File: config.mk
export PLATFORM = asap7
export DESIGN_NAME = frame_scan_sequencer
export DESIGN_NICKNAME = d
export VERILOG_FILES = /design/src/rtl/svga_timing_pkg.sv /design/src/rtl/frame_scan_sequencer_delay.sv /design/src/rtl/frame_scan_sequencer.sv
export SDC_FILE = /design/constraint.sdc
export NUM_CORES = 1
export LEC_CHECK = 0
export BUFFER_PORTS_ARGS = -buffer_cell BUFx4_ASAP7_75t_R
export CAP_MARGIN = 20
export CORE_MARGIN = 1
export CORE_UTILIZATION = 35
export CORNER = TC
export DETAILED_ROUTE_END_ITERATION = 6
export PLACE_DENSITY = 0.62
export SYNTH_ARGS = -nofsm -noshare
export SYNTH_HDL_FRONTEND = slang
export SYNTH_SLANG_ARGS = --single-unit
File: constraint.sdc
# times in ps, capacitances in fF
create_clock -name clk -period 510 [get_ports clk]
set_input_delay 102 -clock clk [delete_from_list [all_inputs] [get_ports clk]]
set_output_delay 102 -clock clk [all_outputs]
set_load 2 [all_outputs]
File: src/rtl/svga_timing_pkg.sv
// svga_timing_pkg: 800x600@72 Hz scan timing, slice geometry and scan state encoding.
package svga_timing_pkg;
    localparam int H_ACTIVE    = 800;
    localparam int H_FP        = 56;
    localparam int H_SYNC      = 120;
    localparam int H_BP        = 64;
    localparam int H_TOTAL     = H_ACTIVE + H_FP + H_SYNC + H_BP;
    localparam int HSYNC_START = H_ACTIVE + H_FP;
    localparam int HSYNC_END   = HSYNC_START + H_SYNC;
    localparam int V_ACTIVE    = 600;
    localparam int V_FP        = 37;
    localparam int V_SYNC      = 6;
    localparam int V_BP        = 23;
    localparam int V_TOTAL     = V_ACTIVE + V_FP + V_SYNC + V_BP;
    localparam int VSYNC_START = V_ACTIVE + V_FP;
    localparam int VSYNC_END   = VSYNC_START + V_SYNC;
    localparam int SLICE_LINES = 150;
    localparam int SLICE_WORDS = SLICE_LINES * H_ACTIVE;
    localparam int RD_LAT      = 1;
    localparam logic SYNC_POL  = 1'b1;

    typedef enum logic [1:0] {IDLE, RUN, DRAIN} scan_state_t;
endpackage

File: src/rtl/frame_scan_sequencer_delay.sv
// sync_delay_line: DEPTH-stage register delay with an asynchronous reset to a supplied value.
module sync_delay_line #(
    parameter int WIDTH = 1,
    parameter int DEPTH = 1
) (
    input  logic             clk,
    input  logic             rst_n,
    input  logic [WIDTH-1:0] rst_val,
    input  logic [WIDTH-1:0] din,
    output logic [WIDTH-1:0] dout
);
    logic [DEPTH-1:0][WIDTH-1:0] pipe_q, pipe_d;

    always_comb begin
        pipe_d    = pipe_q << WIDTH;
        pipe_d[0] = din;
    end

    always_ff @(posedge clk or negedge rst_n) begin
        if (!rst_n) pipe_q <= {DEPTH{rst_val}};
        else        pipe_q <= pipe_d;
    end

    assign dout = pipe_q[DEPTH-1];
endmodule

File: src/rtl/frame_scan_sequencer.sv
// frame_scan_sequencer: scan counters, sync/blanking strobes and slice read addressing,
// with hsync/vsync/de delayed to line up with the colour lookup's registered data.
module frame_scan_sequencer #(
    parameter int   H_ACTIVE    = svga_timing_pkg::H_ACTIVE,
    parameter int   H_FP        = svga_timing_pkg::H_FP,
    parameter int   H_SYNC      = svga_timing_pkg::H_SYNC,
    parameter int   H_BP        = svga_timing_pkg::H_BP,
    parameter int   V_ACTIVE    = svga_timing_pkg::V_ACTIVE,
    parameter int   V_FP        = svga_timing_pkg::V_FP,
    parameter int   V_SYNC      = svga_timing_pkg::V_SYNC,
    parameter int   V_BP        = svga_timing_pkg::V_BP,
    parameter int   SLICE_LINES = svga_timing_pkg::SLICE_LINES,
    parameter int   RD_LAT      = svga_timing_pkg::RD_LAT,
    parameter logic SYNC_POL    = svga_timing_pkg::SYNC_POL
) (
    input  logic        clk,
    input  logic        rst_n,
    input  logic        en,
    output logic [10:0] hcount,
    output logic [9:0]  vcount,
    output logic        rd_en,
    output logic [1:0]  slice_sel,
    output logic [16:0] slice_addr,
    output logic        hsync,
    output logic        vsync,
    output logic        de,
    output logic        frame_start
);
    import svga_timing_pkg::scan_state_t;
    import svga_timing_pkg::IDLE;
    import svga_timing_pkg::RUN;
    import svga_timing_pkg::DRAIN;

    localparam logic [10:0] H_LAST = 11'(H_ACTIVE + H_FP + H_SYNC + H_BP - 1);
    localparam logic [10:0] H_ACT  = 11'(H_ACTIVE);
    localparam logic [10:0] HS_BEG = 11'(H_ACTIVE + H_FP);
    localparam logic [10:0] HS_END = 11'(H_ACTIVE + H_FP + H_SYNC);
    localparam logic [9:0]  V_LAST = 10'(V_ACTIVE + V_FP + V_SYNC + V_BP - 1);
    localparam logic [9:0]  V_ACT  = 10'(V_ACTIVE);
    localparam logic [9:0]  VS_BEG = 10'(V_ACTIVE + V_FP);
    localparam logic [9:0]  VS_END = 10'(V_ACTIVE + V_FP + V_SYNC);
    localparam logic [9:0]  SL1    = 10'(SLICE_LINES);
    localparam logic [9:0]  SL2    = 10'(2 * SLICE_LINES);
    localparam logic [9:0]  SL3    = 10'(3 * SLICE_LINES);

    scan_state_t state_q, state_d;
    logic [10:0] hcount_q, hcount_d;
    logic [9:0]  vcount_q, vcount_d;
    logic [1:0]  slice_sel_q, slice_sel_d;
    logic [16:0] slice_addr_q, slice_addr_d;
    logic        rd_en_q, rd_en_d, frame_start_q, frame_start_d;
    logic        hs_q, hs_d, vs_q, vs_d;
    logic        last_px, line_end, scan, slice_start;

    always_comb begin
        line_end      = hcount_q == H_LAST;
        last_px       = line_end && vcount_q == V_LAST;
        // Leaving IDLE and finishing a frame both decide purely on en; mid-frame only RUN listens.
        state_d       = (state_q == IDLE || last_px) ? (en ? RUN : IDLE)
                      : (en && state_q == RUN) ? RUN : DRAIN;
        hcount_d      = (state_q == IDLE || line_end) ? '0 : hcount_q + 11'd1;
        vcount_d      = (state_q == IDLE || last_px) ? '0 : line_end ? vcount_q + 10'd1 : vcount_q;
        scan          = state_d != IDLE;
        rd_en_d       = scan && hcount_d < H_ACT && vcount_d < V_ACT;
        slice_start   = hcount_d == '0 && (vcount_d == '0 || vcount_d == SL1 || vcount_d == SL2 || vcount_d == SL3);
        slice_sel_d   = !scan ? 2'd0 : !rd_en_d ? slice_sel_q
                      : vcount_d >= SL3 ? 2'd3 : vcount_d >= SL2 ? 2'd2 : vcount_d >= SL1 ? 2'd1 : 2'd0;
        slice_addr_d  = !scan ? '0 : !rd_en_d ? slice_addr_q : slice_start ? '0 : slice_addr_q + 17'd1;
        frame_start_d = state_d == RUN && hcount_d == '0 && vcount_d == '0;
        hs_d          = scan && hcount_d >= HS_BEG && hcount_d < HS_END ? SYNC_POL : ~SYNC_POL;
        vs_d          = scan && vcount_d >= VS_BEG && vcount_d < VS_END ? SYNC_POL : ~SYNC_POL;
    end

    always_ff @(posedge clk or negedge rst_n) begin
        if (!rst_n) begin
            state_q       <= IDLE;
            hcount_q      <= '0;
            vcount_q      <= '0;
            slice_sel_q   <= '0;
            slice_addr_q  <= '0;
            rd_en_q       <= 1'b0;
            frame_start_q <= 1'b0;
            hs_q          <= ~SYNC_POL;
            vs_q          <= ~SYNC_POL;
        end else begin
            state_q       <= state_d;
            hcount_q      <= hcount_d;
            vcount_q      <= vcount_d;
            slice_sel_q   <= slice_sel_d;
            slice_addr_q  <= slice_addr_d;
            rd_en_q       <= rd_en_d;
            frame_start_q <= frame_start_d;
            hs_q          <= hs_d;
            vs_q          <= vs_d;
        end
    end

    sync_delay_line #(.WIDTH(3), .DEPTH(RD_LAT)) u_sync_delay (
        .clk    (clk),
        .rst_n  (rst_n),
        .rst_val({~SYNC_POL, ~SYNC_POL, 1'b0}),
        .din    ({hs_q, vs_q, rd_en_q}),
        .dout   ({hsync, vsync, de})
    );

    assign hcount      = hcount_q;
    assign vcount      = vcount_q;
    assign rd_en       = rd_en_q;
    assign slice_sel   = slice_sel_q;
    assign slice_addr  = slice_addr_q;
    assign frame_start = frame_start_q;
endmodule

==> results.py, run 1 <==
metrics = {
    "min_path": {
        "holdPathEnd": "u_sync_delay.dout[2]",
        "hold_start": "hs_q",
        "hp-class": "flip-flop to flip-flop",
        "min_path_cells": 1,
    },
    "power_and_ir_drop": {
        "leakage_nw": 56.6,
        "power.internal_mw": 0.0898,
        "switching_share_pct": 33.0,
        "power_mw": 0.134,
        "p_sw_mw": 0.0442,
        "vdd_drop_max_mv": 1.13,
        "pwr-share-seq_pct": 50.4,
        "pwr-share-clk_pct": 45.5,
        "p_comb_share_pct": 4.1,
        "power_density_mw_per_mm2": 2280,
    },
    "sta": {
        "fin_skew_ps": 4.54,
        "layout_min_cycle_time_ps": 502,
        "layout_setup_ws_ps": 8.25,
        "tightest_slew_ps": 126,
        "min_period_over_period_pct": 98.4,
        "hold_viol": 0,
        "finalSetupTns_ps": 0,
        "setup_viol_count_final": 0,
        "fmaxAchievable_mhz": 1990,
        "slew_headroom_pct": 60.7,
        "slew_viol_final": 0,
    },
    "routing": {
        "viasPerCell": 6.82,
        "ant_nets": 0,
        "dr_wl_m4_um": 98,
        "num_vias": 3797,
        "drc_errors": 0,
        "dr.max_layer_used": "M5",
        "wl_m3_um": 530,
        "m2_length_um": 418,
        "drt_iter0_drc": 54,
        "drt_pass1_iterations": 5,
        "wirelength_um": 1070,
        "wl_per_cell_um": 1.92,
    },
    "logic_synthesis": {
        "synth_simple_gate_area_share_pct": 28.5,
        "netlist_area_sq_um": 47.8,
        "yosys-top-cells-area": "DFFASRHQNx1, INVx1, NOR2x1",
        "netlist.area_leader.share_pct": 38.9,
        "syn_area_per_cell_sq_um": 0.133,
        "ys_types": 41,
        "seq_area_frac_synth_pct": 38.9,
        "synth_comb_area_leader": "simple AND/OR/NAND/NOR gates",
        "syn_inst": 360,
        "synth_top_area_cell": "DFFASRHQNx1",
        "synth_compound_area_share_pct": 20.5,
        "synthAdderAreaFrac_pct": 0,
        "synth-xor-area-share_pct": 3.35,
        "yosysWarnings": 1,
        "ys_ff_latch": 49,
    },
    "worst_setup_path": {
        "arrival_ps": 558,
        "cp-start-kind": "flip-flop",
        "crit_type": "flip-flop to flip-flop",
        "regToRegStartpoint": "hcount[6]",
        "end_kind": "flip-flop",
        "worst-r2r-cell-count": 10,
        "r2r-end": "slice_addr[14]",
        "crit_fanout": 11,
        "rrSetupSlack_ps": 8,
        "crit_required_ps": 566,
    },
    "clocking": {
        "cts.sinks": 49,
        "cts-htree-levels": 2,
        "clkLatencyLatePin_ps": 61,
        "ctsResizeCount": 0,
        "cts-hold-fix-buffers": 0,
        "cts_tree": "done",
        "cts_buffers": 5,
        "root_buffer": "BUFx4",
        "clk_pin_slew_worst_paths_ps": 28,
        "clockBufferDepth": 2,
        "cts_setup_buffers": 0,
    },
    "layout": {
        "final_nets": 475,
        "antennaDiodeCount": 0,
        "final_common_cell": "INVx1",
        "syn2layout_area_growth_pct": 23.0,
        "final_core_util_pct": 44.7,
        "fillCellCount": 718,
        "layout_common_cells": "INVx1, BUFx4, DFFASRHQNx1, TIEHIx1",
        "drive_gt1_share_pct": 34.5,
    },
    "die": {
        "initial_core_util_pct": 36.3,
        "die_h_um": 13.7,
        "core_sq_um": 132,
        "fp-row-count": 42,
        "ioPinCount": 48,
        "die_area_sq_um": 187,
        "die_w_um": 13.7,
    },
    "status": {
        "outcome": "completed",
    },
    "run": {
        "max-cap-violations": 0,
    },
    "place": {
        "dpl_worst_slack_ps": 10.2,
        "io_buffers": 47,
        "place_congestion": 0.568,
        "place_hpwl_um": 796,
    },
    "global_routing": {
        "grt_pass1_vias": 3386,
        "overflow": 0,
        "grt_use_total_pct": 6.99,
        "grt_pass1_wl_um": 1700,
        "grt_max_degree": 50,
    },
}
[power by group through the flow]
stage	logic, mW	clock network, mW	registers (mW)
after floorplan	0.00271	0	0.0699
after global routing	0.00606	0.0660	0.0674
after global placement	0.00547	0	0.0699
final	0.00547	0.0610	0.0675
after detailed placement	0.00547	0	0.0699
after CTS	0.00547	0.0631	0.0675
[flip-flops by register name, indices dropped and copies added, names as in the netlist]
signal	count
slice_addr	17
hcount	11
vcount	10
u_sync_delay.dout	3
slice_sel	2
state_q	2
frame_start	1
hs_q	1
rd_en	1
vs_q	1
[layer usage]
| metal | vias to the layer above | global-route usage, % |
|---|---|---|
| M3 | 218 | 14.0 |
| M6 | 0 | 0 |
| M2 | 2108 | 16.0 |
| M7 | - | 0 |
| M4 | 33 | 2.45 |
| M5 | 0 | 1.56 |
| M1 | 1438 | - |
[final cells by class]
class / count / area, sq um / area share, %
flip-flops and latches: 49 / 18.6 / 31.6
repair buffers: 71 / 6.90 / 11.7
clock inverters: 2 / 0.175 / 0.298
inverters: 67 / 2.97 / 5.06
tie cells: 49 / 2.14 / 3.64
clock buffers: 6 / 0.583 / 0.992
well taps: 84 / 2.45 / 4.17
multi-input cells: 229 / 25.0 / 42.5
[worst max-delay path by stage]
stage | start | depth (start not counted) | end | slack, ps
floorplan | hcount[9] | 11 | slice_addr[9] | 30
global placement | hcount[8] | 10 | slice_addr[14] | 13
detailed placement | hcount[8] | 10 | slice_addr[14] | 10
CTS | hcount[8] | 10 | slice_addr[13] | 8
global route | hcount[8] | 11 | slice_addr[13] | -0.3
finish | hcount[6] | 10 | slice_addr[14] | 8
[Yosys cell counts (all sizes together)]
cell	number
AND2	17
AND3	13
AND4	6
AND5	8
AO21	11
AO211	1
AO22	12
AO221	3
AO31	2
AO32	16
AOI21	4
AOI211	1
AOI221	1
BUF	14
DFFASRHQN	49
INV	67
NAND2	14
NAND3	1
NOR2	24
NOR3	2
OA21	12
OA211	4
OA22	2
OA31	3
OAI21	5
OR2	15
OR3	20
OR4	14
OR5	8
TIEHI	1
XNOR2	9
XOR2	1
[logic make-up after synthesis]
kind of cell	Yosys count
other	1
buffers and inverters	81
XOR/XNOR	10
AND/OR/NAND/NOR	142
AO/OA/AOI/OAI	77
flip-flops	49
[per-stage QoR]
step	area, sq um	hold slack, ps	std cells
floorplan	49.9	46.6	408
global placement	57.9	47.0	547
detailed placement	57.9	47.1	547
CTS	58.6	45.9	555
global route	58.8	46.1	557
finish	58.8	45.4	557
[critical path, stage by stage, from the launching register on]
cell and delay (ps):
DFFASRHQNx1 72, AND4x2 48, AND5x2 60, AND3x1 37, XNOR2x2 39, OR5x1 52
OR4x1 40, AO32x1 51, BUFx3 34, AO32x1 31, AO22x2 26
Note: power is estimated with default switching activity, not from simulation.
==> run 2, diff against run 1 <==
--- a/config.mk
+++ b/config.mk
@@ -12,6 +12,8 @@
 export CORNER = TC
 export DETAILED_ROUTE_END_ITERATION = 6
 export PLACE_DENSITY = 0.62
+export SETUP_SLACK_MARGIN = 50.0
+export SKIP_CTS_REPAIR_TIMING = 1
 export SYNTH_ARGS = -nofsm -noshare
 export SYNTH_HDL_FRONTEND = slang
 export SYNTH_SLANG_ARGS = --single-unit
==> results.py, run 2 (synthesis results as in run 1) <==
metrics = {
    "worst_setup_path": {
        "cp-start-kind": "flip-flop",
        "crit_fanout": 8,
        "crit_required_ps": 569,
        "crit_type": "flip-flop to flip-flop",
        "end_kind": "flip-flop",
        "arrival_ps": 533,
    },
    "power_and_ir_drop": {
        "vdd_drop_max_mv": 1.03,
        "power_density_mw_per_mm2": 2190,
        "leakage_nw": 62.5,
    },
    "sta": {
        "layout_min_cycle_time_ps": 475,
        "tightest_slew_ps": 126,
        "finalSetupTns_ps": 0,
        "fmaxAchievable_mhz": 2110,
        "slew_viol_final": 0,
        "fin_skew_ps": 5.08,
        "slew_headroom_pct": 60.6,
        "hold_viol": 0,
        "rsz0062_at_grt": "yes",
        "setup_viol_count_final": 0,
        "min_period_over_period_pct": 93.1,
    },
    "routing": {
        "drt_iter0_drc": 105,
        "ant_nets": 0,
        "wl_per_cell_um": 1.94,
        "num_vias": 3947,
        "drt_pass1_iterations": 4,
        "wirelength_um": 1130,
        "drc_errors": 0,
        "viasPerCell": 6.79,
    },
    "min_path": {
        "hp-class": "flip-flop to flip-flop",
    },
    "clocking": {
        "root_buffer": "BUFx4",
        "cts.sinks": 49,
        "clk_pin_slew_worst_paths_ps": 29,
        "clkLatencyLatePin_ps": 61,
        "cts-htree-levels": 2,
        "cts_buffers": 5,
        "cts_tree": "done",
        "clockBufferDepth": 2,
    },
    "global_routing": {
        "grt_max_degree": 50,
        "grt_pass1_wl_um": 1730,
        "grt_use_total_pct": 7.00,
        "grt_pass1_vias": 3518,
        "overflow": 0,
    },
    "die": {
        "die_h_um": 13.7,
        "ioPinCount": 48,
        "die_w_um": 13.7,
        "fp-row-count": 42,
        "core_sq_um": 132,
        "die_area_sq_um": 187,
        "initial_core_util_pct": 36.3,
    },
    "layout": {
        "largest_reg_flops": 17,
        "layout_common_cells": "INVx1, BUFx4, DFFASRHQNx1, TIEHIx1, BUFx3",
        "syn2layout_area_growth_pct": 28.4,
        "multi_input_area_sq_um": 25.4,
        "drive_gt1_share_pct": 38.0,
        "final_common_cell": "INVx1",
        "antennaDiodeCount": 0,
        "fillCellCount": 724,
        "final_nets": 499,
        "design_area_sq_um": 61.4,
        "seqCellArea_sq_um": 18.6,
    },
    "place": {
        "place_congestion": 0.587,
        "postPlaceCellArea_sq_um": 58.2,
        "place_hpwl_um": 832,
        "io_buffers": 47,
    },
    "status": {
        "outcome": "completed",
    },
    "run": {
        "max-cap-violations": 0,
    },
}
[run 2: cell types whose count changed in the layout (fill, tap and decap cells not counted)]
cell,delta
BUFx3,+20
BUFx6f,+3
AND3x4,+2
AND3x1,-1
AND3x2,-1
AO32x2,+1
BUFx2,-1
INVx3,+1
INVx5,-1
INVx6,+1
OR4x1,-1
OR4x2,+1
[run 2: final cells by class]
type / count / share of cell area, %
flip-flops and latches: 49 / 30.3
tie cells: 49 / 3.49
inverters: 67 / 4.85
clock buffers: 5 / 0.832
well taps: 84 / 3.99
multi-input cells: 230 / 41.3
clock inverters: 3 / 0.428
repair buffers: 94 / 14.8
[run 2: path summary, 6_finish.rpt]
kind	from	to	slack, ps	cells after the start
setup / recovery	hcount[0]	slice_addr[16]	35	10
hold reg to reg	hs_q	u_sync_delay.dout[2]	46	1
setup reg to reg	hcount[0]	slice_addr[16]	35	10
hold / removal	hs_q	u_sync_delay.dout[2]	46	1
min in group asynchronous	rst_n	u_sync_delay.dout[0]	60	1
max in group asynchronous	rst_n	state_q[0]	417	1
[run 2: critical path, cell delays in order, from the launching register on]
cell	delay (ps)
DFFASRHQNx1	80
OR4x2	64
OR3x1	42
OA21x2	28
OR3x1	35
OR4x1	43
OR5x1	50
AO32x2	47
BUFx6f	24
AO32x1	30
AO22x2	26
[run 2: per-layer routing]
layer | share of wire (%) | up-vias | track usage (%) | wire (um)
M1 | - | 1490 | - | -
M2 | 40 | 2190 | 15.6 | 450
M3 | 50 | 230 | 14.6 | 569
M4 | 7.4 | 37 | 2.08 | 83
M5 | 2.1 | 0 | 1.65 | 24
M6 | 0 | 0 | 0 | 0
M7 | 0 | - | 0 | 0
[run 2: per-stage QoR]
stage | util, % | hold WS, ps | worst slack, ps | cells | power [mW]
floorplan | - | 46.6 | 43.7 | 408 | 0.0726
global placement | 44.2 | 47.1 | 12.1 | 550 | 0.0753
detailed placement | 44.2 | 47.3 | 8.54 | 550 | 0.0753
CTS | 44.8 | 45.9 | 5.72 | 558 | 0.136
global route | 46.6 | 46.9 | 29.5 | 581 | 0.140
finish | 46.6 | 45.7 | 35.3 | 581 | 0.134
[run 2: power breakdown]
part	internal, mW	switching (mW)	leakage, nW
Sequential	0.0675	0	7.50
Clock	0.0210	0.0403	0.904
Combinational	0.000394	0.00507	54.1
Total	0.0888	0.0454	62.5
==> run 3, diff against run 2 <==
--- a/config.mk
+++ b/config.mk
@@ -5,13 +5,14 @@
 export SDC_FILE = /design/constraint.sdc
 export NUM_CORES = 1
 export LEC_CHECK = 0
+export ABC_AREA = 1
 export BUFFER_PORTS_ARGS = -buffer_cell BUFx4_ASAP7_75t_R
 export CAP_MARGIN = 20
 export CORE_MARGIN = 1
-export CORE_UTILIZATION = 35
+export CORE_UTILIZATION = 59
 export CORNER = TC
 export DETAILED_ROUTE_END_ITERATION = 6
-export PLACE_DENSITY = 0.62
+export PLACE_DENSITY = 0.89
 export SETUP_SLACK_MARGIN = 50.0
 export SKIP_CTS_REPAIR_TIMING = 1
 export SYNTH_ARGS = -nofsm -noshare
==> results.py, run 3 <==
metrics = {
    "power_and_ir_drop": {
        "p_sw_mw": 0.0757,
        "vdd_drop_max_mv": 1.84,
        "pwr-share-clk_pct": 27.4,
        "power_density_mw_per_mm2": 3180,
        "leakage_nw": 63.5,
        "pwr-share-seq_pct": 43.0,
        "power.internal_mw": 0.134,
        "switching_share_pct": 36.1,
        "power_mw": 0.210,
        "p_comb_share_pct": 29.6,
    },
    "sta": {
        "layout_min_cycle_time_ps": 446,
        "tightest_slew_ps": 131,
        "layout_setup_ws_ps": 64.0,
        "rsz0062_at_grt": "no",
        "hold_viol": 0,
        "slew_viol_final": 0,
        "slew_headroom_pct": 59.1,
        "finalSetupTns_ps": 0,
        "fmaxAchievable_mhz": 2240,
        "setup_viol_count_final": 0,
        "min_period_over_period_pct": 87.5,
        "hold_ws_ps": 44.6,
        "fin_skew_ps": 7.45,
    },
    "layout": {
        "final_common_cell": "INVx1",
        "multi_input_area_sq_um": 30.8,
        "final_nets": 549,
        "largest_reg_flops": 17,
        "antennaDiodeCount": 0,
        "fillCellCount": 409,
        "seqCellArea_sq_um": 18.6,
        "layout_common_cells": "INVx1, NAND2x1, NOR2x1, DFFASRHQNx1, TIEHIx1",
        "syn2layout_area_growth_pct": 23.3,
        "drive_gt1_share_pct": 27.4,
    },
    "run": {
        "max-cap-violations": 0,
    },
    "logic_synthesis": {
        "seq_area_frac_synth_pct": 34.7,
        "netlist_area_sq_um": 53.5,
        "syn_area_per_cell_sq_um": 0.129,
        "ys_types": 33,
        "netlist.area_leader.share_pct": 34.7,
        "synth_top_area_cell": "DFFASRHQNx1",
        "synth_ff_type": "DFFASRHQNx1",
        "synth-async-reset-ratio_pct": 100,
        "yosysWarnings": 1,
        "ys_top_cells_by_count": "INVx1, NAND2x1, NOR2x1",
        "syn_inst": 414,
        "ys_ff_latch": 49,
        "yosys-top-cells-area": "DFFASRHQNx1, NAND2x1, NOR2x1",
        "yosys.cell_count.top_type": "INVx1",
    },
    "worst_setup_path": {
        "crit_type": "flip-flop to flip-flop",
        "crit_family": "simple AND/OR/NAND/NOR gates",
        "crit_required_ps": 550,
        "cp-start-kind": "flip-flop",
        "crit_chain": "BUFx3 -> NAND2x1 -> NOR2x1 -> INVx1 -> OAI21x1 -> NAND2x2 -> BUFx3 -> NAND2x1 -> NAND2x1 -> NOR2x1 -> NAND3x1 -> NAND2x1 -> NOR2x1 -> OAI21x1 -> BUFx4f -> OAI21x1",
        "worst-path-buf-inv": 4,
        "crit_fanout": 17,
        "cp_common_cell": "NAND2x1",
        "arrival_ps": 486,
        "end_kind": "flip-flop",
        "critical_path.slowest_cell": "DFFASRHQNx1",
        "cpPeakStageDelay_ps": 93,
    },
    "place": {
        "io_buffers": 47,
        "dpl_worst_slack_ps": 40.1,
        "place_congestion": 0.560,
        "place_hpwl_um": 778,
    },
    "clocking": {
        "clkLatencyLatePin_ps": 60,
        "cts-htree-levels": 2,
        "cts.sinks": 49,
        "cts_buffers": 5,
        "clockBufferDepth": 2,
        "cts_tree": "done",
        "clk_pin_slew_worst_paths_ps": 48,
        "root_buffer": "BUFx2",
    },
    "routing": {
        "drc_errors": 0,
        "ant_nets": 0,
        "drt_iter0_drc": 88,
        "m2_length_um": 380,
        "viasPerCell": 6.45,
        "wirelength_um": 1040,
        "num_vias": 3965,
        "wl_per_cell_um": 1.69,
        "drt_pass1_iterations": 4,
        "wl_m3_um": 539,
        "dr_wl_m4_um": 98,
    },
    "die": {
        "initial_core_util_pct": 61.7,
        "fp-row-count": 34,
        "die_w_um": 11.5,
        "die_h_um": 11.5,
        "ioPinCount": 48,
        "core_sq_um": 86.8,
        "die_area_sq_um": 133,
    },
    "global_routing": {
        "grt_max_degree": 50,
        "grt_pass1_vias": 3509,
        "busiest_layer": "M2",
        "m3_usage_pct": 18.8,
        "use_m4_pct": 2.09,
        "overflow": 0,
        "grt_pass1_wl_um": 1610,
        "grt_use_total_pct": 9.02,
        "grtUsagem2_pct": 21.1,
    },
    "min_path": {
        "hp-class": "flip-flop to flip-flop",
    },
    "status": {
        "outcome": "completed",
    },
}
==> run 3: changes by cell type in the layout (fill, tap and decap cells not counted), sizes merged, moves of 16 or more <==
cell	change
NAND2	+52
NOR2	+39
OAI21	+34
AOI21	+20
NAND3	+18
AO32	-16
OR3	-16
==> run 3: kinds of logic after synthesis <==
kind of cell	after synthesis	share of synthesized area (%)
compound gates	80	16.8
flops	49	34.7
buf+inv	81	7.96
simple gates	187	35.6
xor+xnor	16	4.80
other cells	1	0.0817
==> run 3: area by class of cell <==
type                            count  share of cell area (%)
Sequential cell                    49                    28.1
Tap cell                           68                    3.00
Clock inverter                      1                   0.110
Multi-Input combinational cell    283                    46.7
Clock buffer                        7                   0.928
Inverter                           71                    4.90
Timing Repair Buffer               87                    13.0
Tie cell                           49                    3.25
==> run 3: worst paths after layout <==
path / from / to / slack, ps / cells past startpoint
worst max-delay path: vcount[1] / slice_addr[14] / 64 / 16
worst min-delay path: vs_q / u_sync_delay.dout[1] / 45 / 1
worst max register to register: vcount[1] / slice_addr[14] / 64 / 16
worst min register to register: vs_q / u_sync_delay.dout[1] / 45 / 1
max in group asynchronous: rst_n / vcount[7] / 416 / 1
min in group asynchronous: rst_n / slice_addr[9] / 53 / 1
==> run 3: per-layer routing <==
layer | vias up | share of wire, %
M1 | 1503 | -
M2 | 2189 | 37
M3 | 242 | 52
M4 | 31 | 9.4
M5 | 0 | 2.0
M6 | 0 | 0
M7 | - | 0
==> run 3: power by group through the flow <==
| stage | clock, mW | combinational [mW] | sequential (mW) |
|---|---|---|---|
| final | 0.0574 | 0.0622 | 0.0901 |
| after detailed placement | 0 | 0.0625 | 0.0932 |
| after global routing | 0.0595 | 0.0657 | 0.0907 |
| after floorplan | 0 | 0.0432 | 0.0924 |
| after global placement | 0 | 0.0613 | 0.0928 |
| after CTS | 0.0570 | 0.0626 | 0.0901 |
==> run 3: metrics by stage <==
| stage | std cells | util, % | instance area, sq um |
|---|---|---|---|
| after global routing | 615 | 76.1 | 66.0 |
| after floorplan | 462 | - | 55.6 |
| after CTS | 580 | 72.1 | 62.5 |
| after global placement | 572 | 71.3 | 61.9 |
| after detailed placement | 572 | 71.3 | 61.9 |
| final | 615 | 76.1 | 66.0 |
